The PDK used here is ASAP7 with modified .lib files: the timing, capacitance and power values were changed, while the .lef, .gds and wire RC files are unchanged. All results below are for the modified .lib, and differ from what the original PDK gives.

$ cat src/rtl/dlfloat16_round_pack_if.sv
// Valid/ready stream carrying a data word and its 5-bit exception vector
// {invalid, inexact, overflow, underflow, div_zero}.
interface dlfloat16_round_pack_if #(
  parameter int DATA_W = 16
) ();
  logic              valid;
  logic              ready;
  logic [DATA_W-1:0] data;
  logic [4:0]        exc;

  modport master (
    output valid,
    output data,
    output exc,
    input  ready
  );

  modport slave (
    input  valid,
    input  data,
    input  exc,
    output ready
  );
endinterface

$ cat src/rtl/dlfloat16_round_pack.sv
// DLFloat16 round/saturate/pack: 20-bit extended add/sub result in, packed 16-bit word out.
// Two-stage valid/ready pipeline; define DLF_ROUND_PACK_RTZ_EN to add the rnd_mode truncate input.
module dlfloat16_round_pack #(
  parameter logic [14:0] MAX_FINITE = 15'h7DFE,
  parameter logic [15:0] NAN_WORD   = 16'hFFFF,
  parameter int          CNT_W      = 16
) (
  input  logic                   clk,
  input  logic                   rst_n,
  dlfloat16_round_pack_if.slave  in_if,
  dlfloat16_round_pack_if.master out_if,
`ifdef DLF_ROUND_PACK_RTZ_EN
  input  logic                   rnd_mode,
`endif
  input  logic                   flag_clr,
  output logic [4:0]             sticky_exc,
  output logic [CNT_W-1:0]       res_cnt
);

  localparam int EXC_INV = 4;
  localparam int EXC_INX = 3;
  localparam int EXC_OVF = 2;

  // Single stall for the whole pipe: only the output register can be blocked.
  logic stall;
  logic out_fire;

  logic              s1_valid_q,   s1_valid_d;
  logic              s1_sign_q,    s1_sign_d;
  logic [15:0]       s1_mag_q,     s1_mag_d;
  logic              s1_inexact_q, s1_inexact_d;
  logic [4:0]        s1_exc_q,     s1_exc_d;
  logic              s1_special_q, s1_special_d;

  logic              out_valid_q,  out_valid_d;
  logic [15:0]       out_data_q,   out_data_d;
  logic [4:0]        out_exc_q,    out_exc_d;
  logic [4:0]        sticky_q,     sticky_d;
  logic [CNT_W-1:0]  res_cnt_q,    res_cnt_d;

  assign stall       = out_valid_q & ~out_if.ready;
  assign out_fire    = out_valid_q & out_if.ready;
  assign in_if.ready = ~stall;

  assign out_if.valid = out_valid_q;
  assign out_if.data  = out_data_q;
  assign out_if.exc   = out_exc_q;
  assign sticky_exc   = sticky_q;
  assign res_cnt      = res_cnt_q;

  logic        in_sign;
  logic [5:0]  in_exp;
  logic [8:0]  in_frac;
  logic        in_guard;
  logic        in_sticky;
  logic        in_lsb;
  logic        in_special;
  logic        in_zero;
  logic        round_up;
  logic [15:0] rounded_mag;

  assign in_sign    = in_if.data[19];
  assign in_exp     = in_if.data[18:13];
  assign in_frac    = in_if.data[12:4];
  assign in_guard   = in_if.data[3];
  assign in_sticky  = |in_if.data[2:0];
  assign in_lsb     = in_if.data[4];
  assign in_special = &in_if.data[18:4];
  assign in_zero    = (in_exp == 6'd0);

`ifdef DLF_ROUND_PACK_RTZ_EN
  assign round_up = ~rnd_mode & in_guard & (in_sticky | in_lsb);
`else
  assign round_up = in_guard & (in_sticky | in_lsb);
`endif

  // Fraction increment ripples into the exponent; bit 15 catches exponent overflow.
  assign rounded_mag = {1'b0, in_exp, in_frac} + {15'd0, round_up};

  always_comb begin
    s1_valid_d   = s1_valid_q;
    s1_sign_d    = s1_sign_q;
    s1_mag_d     = s1_mag_q;
    s1_inexact_d = s1_inexact_q;
    s1_exc_d     = s1_exc_q;
    s1_special_d = s1_special_q;
    if (!stall) begin
      s1_valid_d = in_if.valid;
      if (in_if.valid) begin
        s1_sign_d    = in_sign;
        s1_exc_d     = in_if.exc;
        s1_special_d = in_special;
        if (in_special || in_zero) begin
          s1_mag_d     = 16'd0;
          s1_inexact_d = 1'b0;
        end else begin
          s1_mag_d     = rounded_mag;
          s1_inexact_d = in_guard | in_sticky;
        end
      end
    end
  end

  logic sat_hit;
  assign sat_hit = (s1_mag_q > {1'b0, MAX_FINITE});

  always_comb begin
    out_valid_d = out_valid_q;
    out_data_d  = out_data_q;
    out_exc_d   = out_exc_q;
    if (!stall) begin
      out_valid_d = s1_valid_q;
      if (s1_valid_q) begin
        out_exc_d = s1_exc_q;
        if (s1_special_q) begin
          out_data_d         = NAN_WORD;
          out_exc_d[EXC_INV] = 1'b1;
        end else if (sat_hit) begin
          out_data_d         = {s1_sign_q, MAX_FINITE};
          out_exc_d[EXC_OVF] = 1'b1;
          out_exc_d[EXC_INX] = 1'b1;
        end else begin
          out_data_d         = {s1_sign_q, s1_mag_q[14:0]};
          out_exc_d[EXC_INX] = s1_exc_q[EXC_INX] | s1_inexact_q;
        end
      end
    end
  end

  // A clear coinciding with a handshake wipes old flags but keeps this result's flags.
  always_comb begin
    sticky_d  = (flag_clr ? 5'd0 : sticky_q) | (out_fire ? out_exc_q : 5'd0);
    res_cnt_d = res_cnt_q;
    if (out_fire && (res_cnt_q != {CNT_W{1'b1}})) begin
      res_cnt_d = res_cnt_q + CNT_W'(1);
    end
  end

  always_ff @(posedge clk or negedge rst_n) begin
    if (!rst_n) begin
      s1_valid_q   <= 1'b0;
      s1_sign_q    <= 1'b0;
      s1_mag_q     <= 16'd0;
      s1_inexact_q <= 1'b0;
      s1_exc_q     <= 5'd0;
      s1_special_q <= 1'b0;
      out_valid_q  <= 1'b0;
      out_data_q   <= 16'd0;
      out_exc_q    <= 5'd0;
      sticky_q     <= 5'd0;
      res_cnt_q    <= '0;
    end else begin
      s1_valid_q   <= s1_valid_d;
      s1_sign_q    <= s1_sign_d;
      s1_mag_q     <= s1_mag_d;
      s1_inexact_q <= s1_inexact_d;
      s1_exc_q     <= s1_exc_d;
      s1_special_q <= s1_special_d;
      out_valid_q  <= out_valid_d;
      out_data_q   <= out_data_d;
      out_exc_q    <= out_exc_d;
      sticky_q     <= sticky_d;
      res_cnt_q    <= res_cnt_d;
    end
  end

endmodule

$ cat src/flat_wrapper.sv
// flat-port wrapper written by rule: the top's interface ports become plain ports
module dlfloat16_round_pack_flat 
#(
  parameter logic [14:0] MAX_FINITE = 15'h7DFE,
  parameter logic [15:0] NAN_WORD   = 16'hFFFF,
  parameter int          CNT_W      = 16
)
  (clk, rst_n, flag_clr, sticky_exc, res_cnt, in_if_valid, in_if_data, in_if_exc, in_if_ready, out_if_valid, out_if_data, out_if_exc, out_if_ready);
  dlfloat16_round_pack_if #(.DATA_W(20)) in_if_i ();
  dlfloat16_round_pack_if #(.DATA_W(16)) out_if_i ();
  input  logic clk;
  input  logic rst_n;
  input  logic flag_clr;
  output logic [4:0] sticky_exc;
  output logic [CNT_W-1:0] res_cnt;
  input wire logic [$bits(in_if_i.valid)-1:0] in_if_valid;
  input wire logic [$bits(in_if_i.data)-1:0] in_if_data;
  input wire logic [$bits(in_if_i.exc)-1:0] in_if_exc;
  output wire logic [$bits(in_if_i.ready)-1:0] in_if_ready;
  output wire logic [$bits(out_if_i.valid)-1:0] out_if_valid;
  output wire logic [$bits(out_if_i.data)-1:0] out_if_data;
  output wire logic [$bits(out_if_i.exc)-1:0] out_if_exc;
  input wire logic [$bits(out_if_i.ready)-1:0] out_if_ready;
  assign in_if_i.valid = in_if_valid;
  assign in_if_i.data = in_if_data;
  assign in_if_i.exc = in_if_exc;
  assign in_if_ready = in_if_i.ready;
  assign out_if_valid = out_if_i.valid;
  assign out_if_data = out_if_i.data;
  assign out_if_exc = out_if_i.exc;
  assign out_if_i.ready = out_if_ready;
  dlfloat16_round_pack #(.MAX_FINITE(MAX_FINITE), .NAN_WORD(NAN_WORD), .CNT_W(CNT_W)) u_core (.clk(clk), .rst_n(rst_n), .in_if(in_if_i), .out_if(out_if_i), .flag_clr(flag_clr), .sticky_exc(sticky_exc), .res_cnt(res_cnt));
endmodule
$ cat config.mk
export PLATFORM = asap7
export DESIGN_NAME = dlfloat16_round_pack_flat
export DESIGN_NICKNAME = d
export VERILOG_FILES = /design/src/rtl/dlfloat16_round_pack_if.sv /design/src/rtl/dlfloat16_round_pack.sv /design/src/flat_wrapper.sv
export SDC_FILE = /design/constraint.sdc
export NUM_CORES = 1
export LEC_CHECK = 0
export BUFFER_PORTS_ARGS = -buffer_cell BUFx4_ASAP7_75t_R
export CAP_MARGIN = 30
export CORE_MARGIN = 1
export CORE_UTILIZATION = 50
export CORNER = TC
export DETAILED_ROUTE_END_ITERATION = 6
export HOLD_SLACK_MARGIN = 10.0
export PLACE_DENSITY = 0.79
export SYNTH_ARGS = -nofsm -noshare
export SYNTH_HDL_FRONTEND = slang
export SYNTH_SLANG_ARGS = --single-unit
export TC_NLDM_LIB_FILES = /design/modified/asap7sc7p5t_AO_RVT_TT_nldm_211120.lib /design/modified/asap7sc7p5t_INVBUF_RVT_TT_nldm_220122.lib /design/modified/asap7sc7p5t_OA_RVT_TT_nldm_211120.lib /design/modified/asap7sc7p5t_SIMPLE_RVT_TT_nldm_211120.lib /design/modified/asap7sc7p5t_SEQ_RVT_TT_nldm_220123.lib
$ cat constraint.sdc
# times in ps, capacitances in fF
create_clock -name clk -period 680 [get_ports clk]
set_input_delay 102 -clock clk [delete_from_list [all_inputs] [get_ports clk]]
set_output_delay 102 -clock clk [all_outputs]
set_load 5 [all_outputs]
$ cat asap7_excerpts/config.mk
# From asap7/config.mk (excerpt)
# The design's config.mk overrides what is set with ?=.
export DONT_USE_CELLS          = *x1p*_ASAP7* *xp*_ASAP7*
export DONT_USE_CELLS          += SDF* ICG*
export MIN_ROUTING_LAYER       ?= M2
export MIN_CLK_ROUTING_LAYER   ?= M4
export MAX_ROUTING_LAYER       ?= M7
$ cat asap7_excerpts/tech.lef
# From asap7/lef/asap7_tech_1x_201209.lef (excerpt)
LAYER M1
  TYPE ROUTING ;
  DIRECTION VERTICAL ;
  PITCH 0.036 ;
  WIDTH 0.018 ;
END M1
LAYER M2
  TYPE ROUTING ;
  DIRECTION HORIZONTAL ;
  WIDTH 0.018 ;
  PITCH 0.045 0.036 ;
END M2
LAYER M3
  TYPE ROUTING ;
  DIRECTION VERTICAL ;
  PITCH 0.036 ;
  WIDTH 0.018 ;
END M3
LAYER M4
  TYPE ROUTING ;
  DIRECTION HORIZONTAL ;
  PITCH 0.048 ;
  WIDTH 0.024 ;
END M4
LAYER M5
  TYPE ROUTING ;
  DIRECTION VERTICAL ;
  PITCH 0.048 ;
  WIDTH 0.024 ;
END M5
LAYER M6
  TYPE ROUTING ;
  DIRECTION HORIZONTAL ;
  PITCH 0.064 ;
  WIDTH 0.032 ;
END M6
LAYER M7
  TYPE ROUTING ;
  DIRECTION VERTICAL ;
  PITCH 0.064 ;
  WIDTH 0.032 ;
  TYPE ROUTING ;
  DIRECTION VERTICAL ;
END M7
# From asap7/lef/asap7sc7p5t_28_R_1x_220121a.lef (excerpt)
SITE asap7sc7p5t
  CLASS CORE ;
  SIZE 0.054 BY 0.270 ;
END asap7sc7p5t
$ cat asap7_excerpts/setRC.tcl
# From asap7/setRC.tcl (excerpt)
# kohm/um and fF/um, for estimates until the routed wires are extracted.
set_layer_rc -layer M2 -resistance 4.62311E-02 -capacitance 1.84542E-01
set_layer_rc -layer M3 -resistance 3.63251E-02 -capacitance 1.53955E-01
set_layer_rc -layer M4 -resistance 2.03083E-02 -capacitance 1.89434E-01
set_layer_rc -layer M5 -resistance 1.93005E-02 -capacitance 1.71593E-01
set_layer_rc -layer M6 -resistance 1.18619E-02 -capacitance 1.76146E-01
set_layer_rc -layer M7 -resistance 1.25311E-02 -capacitance 1.47030E-01
set_wire_rc -signal -resistance 3.23151E-02 -capacitance 1.73323E-01
set_wire_rc -clock -resistance 5.13971E-02 -capacitance 1.44549E-01
$ cat asap7_excerpts/modified/cells.lib
/* modified .lib: these are not the original PDK's values */
/* An excerpt, not the whole library; the values are the modified ones that the flow read. It holds,
   for a selection of cell families, the type with the most instances after synthesis. It also
   covers part of the worst setup path after layout. Delay tables are given for some arcs of that
   path, cut to the rows and columns near its slews and loads. The other tables are samples, cut to
   their first index points. Units and nominal conditions, the same in each file, are given once.
   Everything else is left out. */
/* /design/modified/asap7sc7p5t_AO_RVT_TT_nldm_211120.lib (modified) */
library (asap7sc7p5t_AO_RVT_TT_nldm_211120) {
  delay_model : table_lookup;
  capacitive_load_unit (1,ff);
  leakage_power_unit : "1pW";
  time_unit : "1ps";
  voltage_unit : "1V";
  nom_voltage : 0.7;
  lu_table_template (delay_template_7x7_x1) {
    variable_1 : input_net_transition;
    variable_2 : total_output_net_capacitance;
  }
  cell (AOI21x1_ASAP7_75t_R) {
    area : 0.11664;
    leakage_power () {
      value : 138.385;
    }
    pin (Y) {
      direction : output;
      function : "(!A1 * !B) + (!A2 * !B)";
      timing () {
        related_pin : "A1";
        timing_sense : negative_unate;
        timing_type : combinational;
        cell_rise (delay_template_7x7_x1) {
          index_1 ("5, 10, 20");
          index_2 ("0.36, 0.72, 1.44");
          values ( \
            "4.93439, 5.85719, 7.63032", \
            "5.68758, 6.60162, 8.38536", \
            "6.81138, 7.91172, 9.89394" \
          );
        }
      }
    }
    pin (A1) {
      direction : input;
      capacitance : 1.29052;
    }
    pin (A2) {
      direction : input;
      capacitance : 1.11742;
    }
    pin (B) {
      direction : input;
      capacitance : 1.31587;
    }
  }
}
/* /design/modified/asap7sc7p5t_INVBUF_RVT_TT_nldm_220122.lib (modified) */
library (asap7sc7p5t_INVBUF_RVT_TT_nldm_211120) {
  lu_table_template (delay_template_7x7_x1) {
    variable_1 : input_net_transition;
    variable_2 : total_output_net_capacitance;
  }
  cell (BUFx2_ASAP7_75t_R) {
    area : 0.0729;
    leakage_power () {
      value : 117.326;
    }
    pin (Y) {
      direction : output;
      function : "A";
    }
    pin (A) {
      direction : input;
      capacitance : 0.518251;
    }
  }
  cell (BUFx4_ASAP7_75t_R) {
    area : 0.10206;
    pin (Y) {
      direction : output;
      function : "A";
      timing () {
        related_pin : "A";
        timing_sense : positive_unate;
        timing_type : combinational;
        cell_rise (delay_template_7x7_x1) {
          index_1 ("5, 10, 20, 40, 80, 160");
          index_2 ("2.88, 5.76");
          values ( \
            "23.0459, 26.756", \
            "24.6465, 28.5196", \
            "28.1078, 31.8018", \
            "34.5423, 38.2368", \
            "44.2988, 48.1794", \
            "57.4887, 61.7099" \
          );
        }
      }
    }
    pin (A) {
      direction : input;
      capacitance : 0.522588;
    }
  }
  cell (INVx1_ASAP7_75t_R) {
    area : 0.04374;
    leakage_power () {
      value : 44.5082;
    }
    pin (Y) {
      direction : output;
      function : "!A";
      timing () {
        related_pin : "A";
        timing_sense : negative_unate;
        timing_type : combinational;
        cell_rise (delay_template_7x7_x1) {
          index_1 ("10, 20");
          index_2 ("1.44, 2.88, 5.76");
          values ( \
            "10.9189, 16.2741, 27.0137", \
            "14.3525, 19.8947, 30.51" \
          );
        }
      }
    }
    pin (A) {
      direction : input;
      capacitance : 0.564134;
    }
  }
}
/* /design/modified/asap7sc7p5t_OA_RVT_TT_nldm_211120.lib (modified) */
library (asap7sc7p5t_OA_RVT_TT_nldm_211120) {
  lu_table_template (delay_template_7x7_x1) {
    variable_1 : input_net_transition;
    variable_2 : total_output_net_capacitance;
  }
  power_lut_template (power_template_7x7_x1) {
    variable_1 : input_transition_time;
    variable_2 : total_output_net_capacitance;
  }
  cell (OAI22x1_ASAP7_75t_R) {
    area : 0.1458;
    leakage_power () {
      value : 230.487;
    }
    pin (Y) {
      direction : output;
      function : "(!A1 * !A2) + (!B1 * !B2)";
      timing () {
        related_pin : "A1";
        timing_sense : negative_unate;
        timing_type : combinational;
        cell_rise (delay_template_7x7_x1) {
          index_1 ("5, 10");
          index_2 ("0.72, 1.44");
          values ( \
            "5.98798, 7.70217", \
            "6.71037, 8.42966" \
          );
        }
      }
      internal_power () {
        related_pin : "B2";
        when : "(!A1 * A2 * !B1)";
        rise_power (power_template_7x7_x1) {
          index_1 ("5, 10, 20");
          index_2 ("0.72, 1.44");
          values ( \
            "0.229728, 0.23023", \
            "0.226091, 0.226179", \
            "0.223028, 0.224239" \
          );
        }
      }
    }
    pin (A1) {
      direction : input;
      capacitance : 1.26292;
    }
    pin (A2) {
      direction : input;
      capacitance : 1.42568;
    }
    pin (B1) {
      direction : input;
      capacitance : 1.15492;
    }
    pin (B2) {
      direction : input;
      capacitance : 1.32371;
    }
  }
}
/* /design/modified/asap7sc7p5t_SIMPLE_RVT_TT_nldm_211120.lib (modified) */
library (asap7sc7p5t_SIMPLE_RVT_TT_nldm_211120) {
  lu_table_template (delay_template_7x7_x1) {
    variable_1 : input_net_transition;
    variable_2 : total_output_net_capacitance;
  }
  power_lut_template (power_template_7x7_x1) {
    variable_1 : input_transition_time;
    variable_2 : total_output_net_capacitance;
  }
  cell (AND3x1_ASAP7_75t_R) {
    area : 0.08748;
    leakage_power () {
      value : 78.5928;
    }
    pin (Y) {
      direction : output;
      function : "(A * B * C)";
      timing () {
        related_pin : "A";
        timing_sense : positive_unate;
        timing_type : combinational;
        cell_rise (delay_template_7x7_x1) {
          index_1 ("5, 10, 20");
          index_2 ("0.72, 1.44, 2.88");
          values ( \
            "17.9606, 21.0622, 26.3664", \
            "19.0232, 22.1635, 27.4069", \
            "21.3734, 24.4235, 29.7184" \
          );
        }
      }
    }
    pin (A) {
      direction : input;
      capacitance : 0.619243;
    }
    pin (B) {
      direction : input;
      capacitance : 0.580666;
    }
    pin (C) {
      direction : input;
      capacitance : 0.579904;
    }
  }
  cell (NAND2x1_ASAP7_75t_R) {
    area : 0.08748;
    leakage_power () {
      value : 104.008;
    }
    pin (Y) {
      direction : output;
      function : "(!A) + (!B)";
      timing () {
        related_pin : "A";
        timing_sense : negative_unate;
        timing_type : combinational;
        cell_rise (delay_template_7x7_x1) {
          index_1 ("5, 10, 20");
          index_2 ("0.72, 1.44, 2.88");
          values ( \
            "9.54693, 12.274, 17.593", \
            "11.1251, 13.9417, 19.2429", \
            "14.4906, 17.2541, 22.6211" \
          );
        }
      }
    }
    pin (A) {
      direction : input;
      capacitance : 1.0793;
    }
    pin (B) {
      direction : input;
      capacitance : 1.07946;
    }
  }
  cell (NOR2x1_ASAP7_75t_R) {
    area : 0.08748;
    leakage_power () {
      value : 68.1121;
    }
    pin (Y) {
      direction : output;
      function : "(!A * !B)";
      timing () {
        related_pin : "B";
        timing_sense : negative_unate;
        timing_type : combinational;
        cell_fall (delay_template_7x7_x1) {
          index_1 ("10, 20");
          index_2 ("1.44, 2.88");
          values ( \
            "7.96377, 11.3469", \
            "10.2355, 13.7082" \
          );
        }
      }
    }
    pin (A) {
      direction : input;
      capacitance : 1.04141;
    }
    pin (B) {
      direction : input;
      capacitance : 1.05787;
    }
  }
  cell (OR4x1_ASAP7_75t_R) {
    area : 0.10206;
    leakage_power () {
      value : 107.481;
    }
    pin (Y) {
      direction : output;
      function : "(A) + (B) + (C) + (D)";
      timing () {
        related_pin : "A";
        timing_sense : positive_unate;
        timing_type : combinational;
        cell_rise (delay_template_7x7_x1) {
          index_1 ("5, 10, 20");
          index_2 ("0.72, 1.44, 2.88");
          values ( \
            "13.6315, 16.7278, 22.6091", \
            "15.3433, 18.425, 24.3117", \
            "18.2874, 21.3709, 27.2653" \
          );
        }
      }
    }
    pin (A) {
      direction : input;
      capacitance : 0.47694;
    }
    pin (B) {
      direction : input;
      capacitance : 0.441484;
    }
    pin (C) {
      direction : input;
      capacitance : 0.438222;
    }
    pin (D) {
      direction : input;
      capacitance : 0.453786;
    }
  }
  cell (TIEHIx1_ASAP7_75t_R) {
    area : 0.04374;
    leakage_power () {
      value : 0.73654;
    }
    pin (H) {
      direction : output;
      function : "1";
    }
  }
  cell (XNOR2x2_ASAP7_75t_R) {
    area : 0.16038;
    leakage_power () {
      value : 205.787;
    }
    pin (Y) {
      direction : output;
      function : "(A * B) + (!A * !B)";
      timing () {
        related_pin : "A";
        timing_sense : positive_unate;
        timing_type : combinational;
        when : "B";
        cell_rise (delay_template_7x7_x1) {
          index_1 ("5, 10");
          index_2 ("1.44, 2.88");
          values ( \
            "14.3002, 16.7136", \
            "15.0542, 17.4673" \
          );
        }
      }
      internal_power () {
        related_pin : "B";
        when : "!A";
        rise_power (power_template_7x7_x1) {
          index_1 ("5, 10, 20");
          index_2 ("1.44, 2.88, 5.76");
          values ( \
            "0.303608, 0.308468, 0.313243", \
            "0.301154, 0.305812, 0.310412", \
            "0.297539, 0.302197, 0.307059" \
          );
        }
      }
    }
    pin (A) {
      direction : input;
      capacitance : 1.10883;
    }
    pin (B) {
      direction : input;
      capacitance : 1.072;
    }
  }
}
/* /design/modified/asap7sc7p5t_SEQ_RVT_TT_nldm_220123.lib (modified) */
library (asap7sc7p5t_SEQ_RVT_TT_nldm_220123) {
  lu_table_template (delay_template_7x7) {
    variable_1 : input_net_transition;
    variable_2 : total_output_net_capacitance;
  }
  power_lut_template (passive_power_template_7x1) {
    variable_1 : input_transition_time;
  }
  cell (DFFASRHQNx1_ASAP7_75t_R) {
    area : 0.37908;
    leakage_power () {
      value : 300.097;
    }
    pin (QN) {
      direction : output;
      function : "IQN";
      timing () {
        related_pin : "CLK";
        timing_sense : non_unate;
        timing_type : rising_edge;
        cell_rise (delay_template_7x7) {
          index_1 ("5, 10");
          index_2 ("0.72, 1.44");
          values ( \
            "42.5674, 46.8723", \
            "43.9989, 48.3023" \
          );
        }
      }
    }
    pin (CLK) {
      direction : input;
      capacitance : 0.407351;
      internal_power () {
        when : "(!D * !RESETN * !SETN * !QN)";
        rise_power (passive_power_template_7x1) {
          index_1 ("5, 10");
          values ( \
            "0.176229, 0.174311" \
          );
        }
      }
    }
    pin (D) {
      direction : input;
      capacitance : 0.494278;
    }
    pin (RESETN) {
      direction : input;
      capacitance : 0.651015;
    }
    pin (SETN) {
      direction : input;
      capacitance : 0.949916;
    }
    ff (IQN,IQNN) {
      clear : "!SETN";
      clocked_on : "CLK";
      next_state : "!D";
      preset : "!RESETN";
    }
  }
}
(results with the modified .lib)
Yosys cells after proc, flatten, opt, wreduce, memory -nomap -nowiden
Cells that the tools add are included.
{ "word_totals": {"regBits": 68, "input_bits": 30, "word_cells": 41} }
{ "classes": {"n_addsub": 2, "reduce_logical": 7, "n_bitwise": 9, "muxes": 10, "n_eq_ne": 1, "n_lt_le_gt_ge": 1} }
{ "ops": {"columns": ["operator", "count"], "rows": [
  ["$mux 16", 2],
  ["$add 15x1->16", 1],
  ["$add 16x1->16 const B", 1],
  ["$gt 16x15->1 const B", 1],
  ["$ne 16x16->1 const B", 1],
  ["$mux 15", 1],
  ["$reduce_and 15->1", 1],
  ["$mux 5", 2],
  ["$logic_not 6->1", 1],
  ["$or 5x5->5", 1],
  ["$mux 1", 4],
  ["$reduce_and 2->1", 2],
  ["$and 1x1->1", 3],
  ["$or 1x1->1", 3],
  ["$reduce_or 3->1", 1],
  ["$mux 2", 1],
  ["$not 1->1", 2],
  ["$logic_and 1x1->1", 1],
  ["$logic_or 1x1->1", 1]
]} }

Depth between registers and ports, before layout
{ "logic_depth": {"ltp_word": 5, "depth_mapped": 7, "depth_no_buf": 5} }

Least setup slack after synthesis
OpenSTA, ideal clock, no wires.
{ "synth_path": {"path_kind": "in2reg", "start": "in in_if_data[12]", "end": "reg u_core.s1_inexact_q", "cell_stages": 6, "arrival_ps": 274.1, "setup_slack_ps": 398.8, "setup_time_ps": 7.1, "path_cell_list": "AND4x1 AND4x1 OR2x2 BUFx2 BUFx2 OAI22x1"} }
{ "synth_between": {"elab_chain_cells": 3} }
{ "synth_rtl": {"columns": ["element", "line_no", "text"], "rows": [
  ["from (decl)", "flat_wrapper.sv:17", "input wire logic [$bits(in_if_i.data)-1:0] in_if_data;"],
  ["$reduce_and 15->1", "dlfloat16_round_pack.sv:68", "assign in_special = &in_if.data[18:4];"],
  ["$logic_or 1x1->1", "dlfloat16_round_pack.sv:93", "if (in_special || in_zero) begin"],
  ["$mux 1", "dlfloat16_round_pack.sv:93", null],
  ["to (signal assigned)", "dlfloat16_round_pack.sv:156", "s1_inexact_q <= s1_inexact_d;"],
  ["to (decl)", "dlfloat16_round_pack.sv:31", "logic s1_inexact_q, s1_inexact_d;"]
]} }
Every way passes these cells.
A chain may end at the register's enable or synchronous reset.

Worst setup path after layout
{ "layout_path": {"start": "in out_if_ready", "end": "out in_if_ready"} }
{ "layout_between": {"elab_chain_cells": 3} }
{ "layout_rtl": {"columns": ["element", "line_no", "text"], "rows": [
  ["from (decl)", "flat_wrapper.sv:23", "input wire logic [$bits(out_if_i.ready)-1:0] out_if_ready;"],
  ["$not 1->1", "dlfloat16_round_pack.sv:41", "assign stall = out_valid_q & ~out_if.ready;"],
  ["$and 1x1->1", "dlfloat16_round_pack.sv:41", null],
  ["$not 1->1", "dlfloat16_round_pack.sv:43", "assign in_if.ready = ~stall;"],
  ["to (decl)", "flat_wrapper.sv:19", "output wire logic [$bits(in_if_i.ready)-1:0] in_if_ready;"]
]} }
Every way passes these cells.

Cells and area after synthesis, for the excerpt's cell types
{ "synth_cell_usage": {"columns": ["cell", "count", "area_um2"], "rows": [
  ["DFFASRHQNx1", 67, 25.398],
  ["INVx1", 51, 2.231],
  ["XNOR2x2", 24, 3.849],
  ["OAI22x1", 21, 3.062],
  ["AND3x1", 19, 1.662],
  ["NOR2x1", 14, 1.225],
  ["BUFx2", 14, 1.021],
  ["AOI21x1", 11, 1.283],
  ["OR4x1", 10, 1.021],
  ["NAND2x1", 9, 0.787],
  ["TIEHIx1", 1, 0.044],
  ["types not in the excerpt (16)", 70, 7.523],
  ["all cells", 311, 49.105]
]} }

Worst setup path after layout, arc by arc
Loads are pin plus wire capacitance. Wire resistance can move a delay away from a plain table lookup.
{ "layout_path_start": {"path_kind": "in2out", "input_arrival_ps": 102.0} }
{ "layout_arcs": {"columns": ["cell", "arc", "edges", "wire_delay_in_ps", "input_slew_ps", "fanout", "load_cap_fF", "arc_delay_ps"], "rows": [
  ["BUFx4", "A -> Y", "rise -> rise", 0.0, 0.1, 5, 4.38, 23.1],
  ["NOR2x1", "B -> Y", "rise -> fall", 0.6, 16.8, 3, 1.89, 10.5],
  ["INVx1", "A -> Y", "fall -> rise", 0.1, 16.6, 6, 5.33, 27.5],
  ["BUFx4", "A -> Y", "rise -> rise", 0.3, 48.4, 1, 5.59, 39.6]
]} }
{ "layout_capture": {"arrival_ps": 205.0, "required_ps": 578.0, "setup_slack_ps": 373.0} }

(results with the modified .lib)
==> summary.txt <==
Routing
  • DRT Pass-1 Iters: 2
  • # DRC: 0
  • Vias per std cell: 6.29
  • Wire length per cell: 1.60 um
  • DR vias: 3,291
  • Final ANT Viol Nets: 0
  • Initial drt markers: 132
  • Total Routed Length: 836 um

Power
  • Worst vdd ir: 2.83 mV
  • Static Leakage: 38.3 nW
  • PD cells: 5550 nW/um2

Worst setup path
  • Buffers & Inverters on Critical Path: 3
  • CP Launch Type: input pin
  • Critical path's largest stage delay: 40 ps
  • Crit path DAT: 205 ps
  • Kind of critical path: in2out
  • Crit end category: primary output
  • Critical Path Fanout Max: 6
  • Cell Chain, Critical Path: BUFx4 -> NOR2x1 -> INVx1 -> BUFx4
  • Most used cell, CP: BUFx4
  • Data required time of the worst path: 578 ps
  • Top delay family on crit path: buffers and inverters
  • Crit-path slowest cell: BUFx4

Synth
  • Yosys cell types: 27
  • Synth area leader: DFFASRHQNx1
  • Synthesized cell area: 49.1 um2
  • Synth Warn #: 1
  • Syn_area_per_cell: 0.158 um2
  • Sequential share of the synthesized area: 51.7%
  • FF+latch count, synth: 67
  • Synth Instances: 311
  • Area share of the largest cell type after synthesis: 51.7%
  • Ranking of synthesized cells by area: DFFASRHQNx1, XNOR2x2, OAI22x1

Placed design
  • Routability cong.: 0.525
  • PortBufs: 73
  • Dpl hpwl: 647 um

Final layout
  • Ratio of cells with drive above 1 in the final layout: 28.6%
  • Most frequent cells in the layout: BUFx4, DFFASRHQNx1, TIEHIx1
  • Antenna diode count: 0
  • Final net count: 476
  • Leading cell type in the layout, fill and taps excluded: BUFx4
  • Area growth syn-to-layout: 26.4%

Run status
  • Status: completed

Timing
  • Final setup vio count: 0
  • Min Tclk post-route: 307 ps
  • RSZ-0062 raised after global routing: no
  • Clock Skew: 5.12 ps
  • Worst-margin pin slew: 226 ps
  • Hold slack final: 38.3 ps
  • Fin crit share: 45.2%
  • Final Hold Viols: 0
  • Slew Viols, Final: 0
  • Relative slew slack: 29.3%
  • Fin Setup TNS: 0 ps
  • Fmax: 3260 MHz

Clocking
  • Max clock buf depth: 2
  • Post-CTS setup buffers: 0
  • CTS Root Cell: BUFx2
  • H-tree depth: 3
  • Worst-skew pair later-pin latency: 59 ps
  • CTS tree: done
  • CTS clk-pin slew, worst paths: 28 ps
  • Cts hold-fix bufs: 0
  • CTS sink cnt: 67
  • CTS Buf Count: 9
  • Post-cts resize count: 0

Floorplanning
  • Std-Cell Rows: 36
  • Initial core utilization: 51.1%
  • Die ar.: 142 um2
  • Die height: 11.9 um
  • Core Area: 96.1 um2
  • I/O Pins: 74
  • Die X: 11.9 um

Global route
  • Maximum number of pins on one net before global-route repair: 68
  • Tot GR Track Use: 7.64%
  • M4 usage: 2.34%
  • First-pass GRT wire length: 1410 um
  • M3 usage: 15.2%
  • Gr ovfl total: 0
  • M2 usage: 16.7%
  • Top Usage Layer GRT: M2
  • Vias in the first global route: 3,179

Flow run
  • Max Cap Viol: 0

Hold path
  • Tightest Hold Check Type: reg2reg
[logic make-up after synthesis]
| kind of cell | after synthesis | share of synthesized area, % |
|---|---|---|
| AND/OR/NAND/NOR | 93 | 18.0 |
| flip-flops | 67 | 51.7 |
| buffers and inverters | 66 | 6.92 |
| AO/OA/AOI/OAI | 60 | 15.5 |
| XOR/XNOR | 24 | 7.84 |
| other | 1 | 0.0891 |
[worst paths after layout]
kind	start	end	slack [ps]	cells after the start
worst min-delay path	u_core.out_if.exc[0]	u_core.sticky_exc[0]	38	1
worst max register to register	u_core.res_cnt[6]	u_core.res_cnt[15]	409	4
min in group asynchronous	rst_n	u_core.s1_mag_q[1]	65	1
worst max-delay path	out_if_ready	in_if_ready	373	4
max in group asynchronous	rst_n	u_core.out_if.data[0]	561	1
worst min register to register	u_core.out_if.exc[0]	u_core.sticky_exc[0]	38	1
[synthesized netlist by cell type]
master and count:
AND2x2 6, AND3x1 19, AND4x1 11, AND5x1 6
AO21x1 9, AO221x1 1, AOI211x1 1, AOI21x1 11
AOI22x1 8, BUFx2 14, BUFx6f 1, DFFASRHQNx1 67
INVx1 51, NAND2x1 9, NOR2x1 14, NOR3x1 1
OA211x2 1, OA21x2 5, OAI21x1 3, OAI22x1 21
OR2x2 3, OR3x1 10, OR4x1 10, OR5x1 3
OR5x2 1, TIEHIx1 1, XNOR2x2 24
[state kept, by name (all words and copies together), names as in the netlist]
signal / count
u_core.out_if.data: 16
u_core.res_cnt: 16
u_core.s1_mag_q: 15
u_core.out_if.exc: 5
u_core.s1_exc_q: 5
u_core.sticky_exc: 5
u_core.out_if.valid: 1
u_core.s1_inexact_q: 1
u_core.s1_sign_q: 1
u_core.s1_special_q: 1
u_core.s1_valid_q: 1
[report_power, final]
| part | internal [W] | total [W] | switching (W) |
|---|---|---|---|
| Clock | 0.0000346 | 0.0000699 | 0.0000354 |
| Sequential | 0.0000946 | 0.000127 | 0.0000328 |
| Combinational | 0.0000577 | 0.000147 | 0.0000892 |
| Total | 0.000187 | 0.000344 | 0.000157 |
[routing by layer]
metal	vias up	wire length [um]
M7	-	0
M6	0	0
M5	0	39
M4	42	81
M3	203	418
M2	1779	297
M1	1267	-
[metrics by stage]
stage / cell area, um2 / std cells / utilization, % / total power (W) / worst slack [ps]
6_report: 62.1 / 523 / 64.6 / 0.000344 / 373
5_1_grt: 62.1 / 523 / 64.6 / 0.000357 / 363
4_1_cts: 62.1 / 523 / 64.6 / 0.000346 / 373
3_5_place_dp: 60.4 / 507 / 62.9 / 0.000278 / 358
3_3_place_gp: 60.4 / 507 / 62.9 / 0.000276 / 360
2_1_floorplan: 52.0 / 377 / - / 0.000226 / 399
[final cells by class]
type                            instances  area (um2)
Timing Repair Buffer                   73        7.45
Inverter                               51        2.23
Tap cell                               72        2.10
Fill cell                             515        34.0
Tie cell                               67        2.93
Multi-Input combinational cell        177        20.3
Clock buffer                           16        1.71
Sequential cell                        67        25.4
(Power assumes the default switching activity.)
